<file path="config.mk">
export PLATFORM = ihp-sg13g2
export DESIGN_NAME = mem_responder
export DESIGN_NICKNAME = d
export VERILOG_FILES = /design/src/rtl/mem_resp_pkg.sv /design/src/rtl/mem_store.sv /design/src/rtl/mem_responder.sv
export SDC_FILE = /design/constraint.sdc
export NUM_CORES = 2
export LEC_CHECK = 0
export ABC_AREA = 1
export BUFFER_PORTS_ARGS = -buffer_cell sg13g2_buf_2
export CORE_MARGIN = 20
export CORE_UTILIZATION = 50
export CTS_CLUSTER_DIAMETER = 60
export CTS_CLUSTER_SIZE = 4
export DETAILED_ROUTE_END_ITERATION = 7
export GPL_TIMING_DRIVEN = 1
export PLACE_DENSITY = 0.75
export SKIP_LAST_GASP = 1
export SYNTH_ARGS = -nofsm -noshare
export SYNTH_HDL_FRONTEND = slang
export SYNTH_SLANG_ARGS = --single-unit
</file>
<file path="constraint.sdc">
create_clock -name clock -period 4.4 [get_ports clock]
set_clock_uncertainty 0.1 [all_clocks]
set_input_delay 0.22 -clock clock [delete_from_list [all_inputs] [get_ports clock]]
set_output_delay 0.22 -clock clock [all_outputs]
set_load 0.02 [all_outputs]
</file>
<file path="src/rtl/mem_resp_pkg.sv">
// Shared types and constants for the memory responder: FSM states, MMIO map, wait-counter width.
package mem_resp_pkg;

    typedef enum logic [1:0] {
        S_IDLE   = 2'd0,
        S_WAIT   = 2'd1,
        S_ACCESS = 2'd2
    } state_t;

    localparam logic [7:0] MMIO_OUT_ADDR = 8'hFF;
    localparam logic [7:0] MMIO_IN_ADDR  = 8'hFE;

    localparam int unsigned WC_W = 4;

endpackage

</file>
<file path="src/rtl/mem_store.sv">
// Byte store for the responder: synchronous write, combinational read, contents never cleared.
module mem_store #(
    parameter int ADDR_W = 8,
    parameter int DATA_W = 8
) (
    input  logic              clock,
    input  logic              we,
    input  logic [ADDR_W-1:0] addr,
    input  logic [DATA_W-1:0] wdata,
    output logic [DATA_W-1:0] rdata
);

    logic [DATA_W-1:0] mem [2**ADDR_W];

    always_ff @(posedge clock) begin
        if (we) begin
            mem[addr] <= wdata;
        end
    end

    assign rdata = mem[addr];

endmodule

</file>
<file path="src/rtl/mem_responder.sv">
// MemRead/MemWrite responder with WAIT_CYCLES wait states and a one-cycle ready pulse.
// Define MEM_MMIO_EN to map 0xFF to the io_out register and 0xFE to the sw_in switches.
module mem_responder
    import mem_resp_pkg::*;
#(
    parameter int ADDR_W      = 8,
    parameter int DATA_W      = 8,
    parameter int WAIT_CYCLES = 2
) (
    input  logic              clock,
    input  logic              reset,
    input  logic              MemRead,
    input  logic              MemWrite,
    input  logic [ADDR_W-1:0] address,
    input  logic [DATA_W-1:0] data,
    output logic [DATA_W-1:0] q,
    output logic              ready,
    output logic              busy,
    input  logic [DATA_W-1:0] sw_in,
    output logic [DATA_W-1:0] io_out
);

    state_t            state_q, state_d;
    logic [WC_W-1:0]   count_q, count_d;
    logic [ADDR_W-1:0] addr_q, addr_d;
    logic [DATA_W-1:0] data_q, data_d;
    logic              wr_q, wr_d;
    logic [DATA_W-1:0] q_q, q_d;
    logic              ready_q, ready_d;
    logic              busy_q, busy_d;
    logic              store_we;
    logic [DATA_W-1:0] store_rdata;

`ifdef MEM_MMIO_EN
    logic [DATA_W-1:0] io_q, io_d;
`endif

    mem_store #(
        .ADDR_W(ADDR_W),
        .DATA_W(DATA_W)
    ) u_store (
        .clock (clock),
        .we    (store_we),
        .addr  (addr_q),
        .wdata (data_q),
        .rdata (store_rdata)
    );

    always_ff @(posedge clock or posedge reset) begin
        if (reset) begin
            state_q <= S_IDLE;
            count_q <= '0;
            addr_q  <= '0;
            data_q  <= '0;
            wr_q    <= 1'b0;
            q_q     <= '0;
            ready_q <= 1'b0;
            busy_q  <= 1'b0;
        end else begin
            state_q <= state_d;
            count_q <= count_d;
            addr_q  <= addr_d;
            data_q  <= data_d;
            wr_q    <= wr_d;
            q_q     <= q_d;
            ready_q <= ready_d;
            busy_q  <= busy_d;
        end
    end

    always_comb begin
        state_d  = state_q;
        count_d  = count_q;
        addr_d   = addr_q;
        data_d   = data_q;
        wr_d     = wr_q;
        q_d      = q_q;
        ready_d  = 1'b0;
        busy_d   = busy_q;
        store_we = 1'b0;
`ifdef MEM_MMIO_EN
        io_d     = io_q;
`endif
        case (state_q)
            S_IDLE: begin
                if (MemRead || MemWrite) begin
                    addr_d  = address;
                    data_d  = data;
                    wr_d    = MemWrite; // write wins over a simultaneous read
                    busy_d  = 1'b1;
                    count_d = WC_W'(WAIT_CYCLES);
                    state_d = (WAIT_CYCLES > 0) ? S_WAIT : S_ACCESS;
                end
            end
            S_WAIT: begin
                count_d = count_q - 1'b1;
                if (count_q == WC_W'(1)) begin
                    state_d = S_ACCESS;
                end
            end
            S_ACCESS: begin
                ready_d = 1'b1;
                busy_d  = 1'b0;
                state_d = S_IDLE;
`ifdef MEM_MMIO_EN
                if (addr_q == ADDR_W'(MMIO_OUT_ADDR)) begin
                    if (wr_q) io_d = data_q;
                    else      q_d  = io_q;
                end else if (addr_q == ADDR_W'(MMIO_IN_ADDR)) begin
                    if (!wr_q) q_d = sw_in;
                end else begin
                    if (wr_q) store_we = 1'b1;
                    else      q_d      = store_rdata;
                end
`else
                if (wr_q) store_we = 1'b1;
                else      q_d      = store_rdata;
`endif
            end
            default: state_d = S_IDLE;
        endcase
    end

`ifdef MEM_MMIO_EN
    always_ff @(posedge clock or posedge reset) begin
        if (reset) io_q <= '0;
        else       io_q <= io_d;
    end
    assign io_out = io_q;
`else
    logic unused_sw;
    assign unused_sw = ^sw_in;
    assign io_out    = '0;
`endif

    assign q     = q_q;
    assign ready = ready_q;
    assign busy  = busy_q;

endmodule

</file>
==> metrics list <==
- The first routing iteration left 6,590 violations.
* Proportion of synthesized chip area in sequential cells: between 50% and 60%
* Cell count after synthesis: approximately 10,000
- The root buffer cell chosen for the clock tree is buf_16.
* Floorplan die height: 638 µm
- After detailed routing, the total wire length is 417,000 µm.
- TritonCTS built the clock tree.
- Period utilization: about three quarters
* Number of DRC violations after detailed routing: 0
* Core box area: 355,000 µm²
- Clock-pin slew was measured on the worst setup and hold paths at 0.02 ns.
- For this run, the post-layout net count is 13,254.
* Detailed-route wire length per cell: 31.3 µm
- The repair_antennas step left the layout with diodes totalling 0.
* Count of buffers from port buffering: 29
- Setup violators final: 0
- Maximum number of pins on one net before global-route repair: 17
- Worst hold stages: 2
- After routing, the total negative slack on setup checks comes to 0 ns.
* Count of max-cap constraint violations: 0
* Final GP Congestion: 0.493
- Largest vdd supply drop: 0.0290 V
- Maximum fanout encountered on the critical timing path: 8
* Global route overflow: 0
* Endpoint of the worst hold path: u_store.mem[211][7]$_DFFE_PP_
- The initial utilization of the core area, before any placement, comes to ~50%.
* Worst relative slew slack: 75.1%
* Reg2Reg Capture Point: u_store.mem[185][7]$_DFFE_PP_
- Counting cells, the worst reg-to-reg path comes to 9.
- Final worst slack: between 1 and 1.5 ns
* Violated checks: fanout limit
- Pins over their fanout limit: 1
- The wire-length estimate of the detail-placed layout is around 300,000 µm.
- Crit path capture type: flip-flop
- Setup slack on the worst reg-to-reg path comes out at approximately 1 ns.
* Length of the first detailed-routing pass in iterations: 7
* Vias: roughly 85,000
* Endpoint arrival time on the critical path: about 3.6 ns
* Element type at the critical path start: flip-flop
- Result of the run: complete, but fails checks
- Wire length of the first global-routing pass: 620,000 µm
* Growth of design area from synthesis to finish: 23.2%
- Number of antenna violations at the first check in global routing: 4
- In this run, synthesis produced a sequential element count of 2,081.
- Setup repair after global routing left no endpoint under its margin.
- Final std cell area, no fill: around 220,000 µm²
- The count of endpoints failing hold in the final timing report is 0.
* Insertion delay to the later sink of the worst-skew pair: roughly 0.48 ns
* TritonCTS buffer count: ~670
- Counting distinct cell types in the post-synthesis netlist gives 32.
- For this run, the total global-route usage over all layers was measured as 12.7%.
- The die is 638 µm wide.
* Leak: 10,200 nW
* Transition time at the pin with the least slew margin: 0.623 ns
* Power density relative to cell area: 303 nW/µm²
- Registers take a little over 100,000 µm².
- Clock buffer depth: 4
- The tightest hold path in the finished design has a slack of 0.185 ns.
* Max Fclk: 296 MHz
* Post-synthesis average cell area: 17.5 µm²
- Area taken by multi-input logic gates: 58,600 µm²
* Crit Reg-Reg Startpoint: addr_q[3]$_DFFE_PP0P_
* Instance area after placement: roughly 190,000 µm²
- I/O pins: 46
* Vias per std cell: 6.38
- By count the netlist is led by nand2_1, o21ai_1, dfrbpq_1, a22oi_1, buf_4.
* Required time of the critical path: 4.64 ns
* Max H-tree Level: 7
- The clock drives 2,081 sinks.
- The critical path is of the flip-flop to flip-flop type.
- Top cells by area, synth: dfrbpq_1, nand2_1, o21ai_1
* Vias in the first global route: between 80,000 and 90,000
- After clock tree synthesis, the setup repair step added 0 buffers.
- Fraction of final layout cells with drive strength greater than 1: 7.00%
- In the post-synthesis netlist, the cell with the most instances is nand2_1.
- Utilization after layout: 62.2%
* Num rows: approximately 160
- Area of the mapped netlist: 179,000 µm²
- Place WS: 1.08 ns
* Area leader, netlist: dfrbpq_1
* Ys flop type: dfrbpq_1
- After filler insertion, the fill cell instance count of the layout stands at 16,442.
* Number of pins exceeding their max-slew limit in the final report: 0
* Share of the synthesized area in the top cell type: 56.9%
* Total number of tap cells: 0
* Hold WC Path Type: flip-flop to flip-flop
- The worst hold path begins at u_store.mem[211][7]$_DFFE_PP_.
- Ys Warns: 1
- Once detail routing completed, the nets flagged for antenna violations numbered 0.
- Final critical path time including I/O delays and setup: ~3.4 ns
- The die covers 408,000 µm².
sequential cells by signal, indices dropped and copies added, names as in the netlist:
register     cells
q                8
data_q           8
addr_q           8
count_q          4
ready            1
wr_q             1
busy             1
u_store.mem   2048
state_q          2
where the power goes:
| group | switching (mW) | total (mW) | internal (mW) |
|---|---|---|---|
| sequential | 0.131 | 26.2 | 26.0 |
| clock | 8.43 | 32.9 | 24.5 |
| combinational | 6.55 | 7.79 | 1.23 |
| total | 15.1 | 66.9 | 51.8 |
what timing repair did:
action                    in CTS  in global routing
hold endpoints to repair      24                  0
gates resized for setup        0                  0
hold buffers                  21                  0
cell type report:
type                            count  area share, %
Clock buffer                      745           15.3
Clock inverter                      7         0.0206
Inverter                           86          0.243
Multi-Input combinational cell   6891           26.5
Sequential cell                  2081           46.2
Tie cell                         2056           6.76
Timing Repair Buffer             1442           4.92
kinds of logic (layout without fill, tap and decap cells):
logic type | after synthesis | in the layout | synth area share (%)
flip-flops | 2081 | 2081 | 56.9
AO/OA/AOI/OAI | 3462 | 3462 | 18.5
other | 2 | 2056 | 0.00811
AND/OR/NAND/NOR | 3426 | 3426 | 14.2
buffers and inverters | 1236 | 2280 | 10.4
multiplexers | 3 | 3 | 0.0304
how the worst max path moves through the flow:
stage	start	endpoint	depth (start not counted)
3_3_place_gp	addr_q[3]$_DFFE_PP0P_	u_store.mem[185][3]$_DFFE_PP_	9
3_5_place_dp	addr_q[3]$_DFFE_PP0P_	u_store.mem[25][1]$_DFFE_PP_	8
4_1_cts	addr_q[3]$_DFFE_PP0P_	u_store.mem[185][7]$_DFFE_PP_	9
5_1_grt	addr_q[3]$_DFFE_PP0P_	u_store.mem[25][1]$_DFFE_PP_	8
2_1_floorplan	addr_q[0]$_DFFE_PP0P_	q[3]$_DFFE_PP0P_	17
6_report	addr_q[3]$_DFFE_PP0P_	u_store.mem[185][7]$_DFFE_PP_	9
placed cells by master, fill, tap and decap left out, types with 8 or more instances in the layout:
cell           instances
tiehi               2048
inv_2                  9
dlygate4sd3_1         21
nand2_2               67
inv_1                 79
o21ai_1             2101
buf_2                 60
a21oi_1              427
and2_1                 9
buf_16               745
nand2_1             2842
dfrbpq_1            2081
nand3_1               35
nor2_1               426
tielo                  8
buf_1               1352
nor2_2                21
a22oi_1              927
stage by stage:
| stage | instances | power [mW] |
|---|---|---|
| final | 13308 | 66.9 |
| after global routing | 13308 | 68.2 |
| after CTS | 13308 | 66.6 |
| after detailed placement | 12535 | 33.8 |
| after global placement | 12535 | 33.7 |
| after floorplan | 12264 | 32.1 |
layer usage:
layer	up-vias	track usage, %	wire length (µm)
Metal1	40464	-	-
Metal2	40035	31.4	205000
Metal3	4267	19.6	177000
Metal4	83	1.09	34400
Metal5	-	0.0536	1150
critical path, cell delays in order, from the launching register on:
cell      delay [ns]
dfrbpq_1        0.26
nand2_1         0.53
inv_1           0.55
and2_1          0.50
buf_1           0.50
nand2_1         0.32
buf_1           0.20
buf_1           0.15
nand2_1         0.07
o21ai_1         0.06
(Power assumes the default switching activity.)
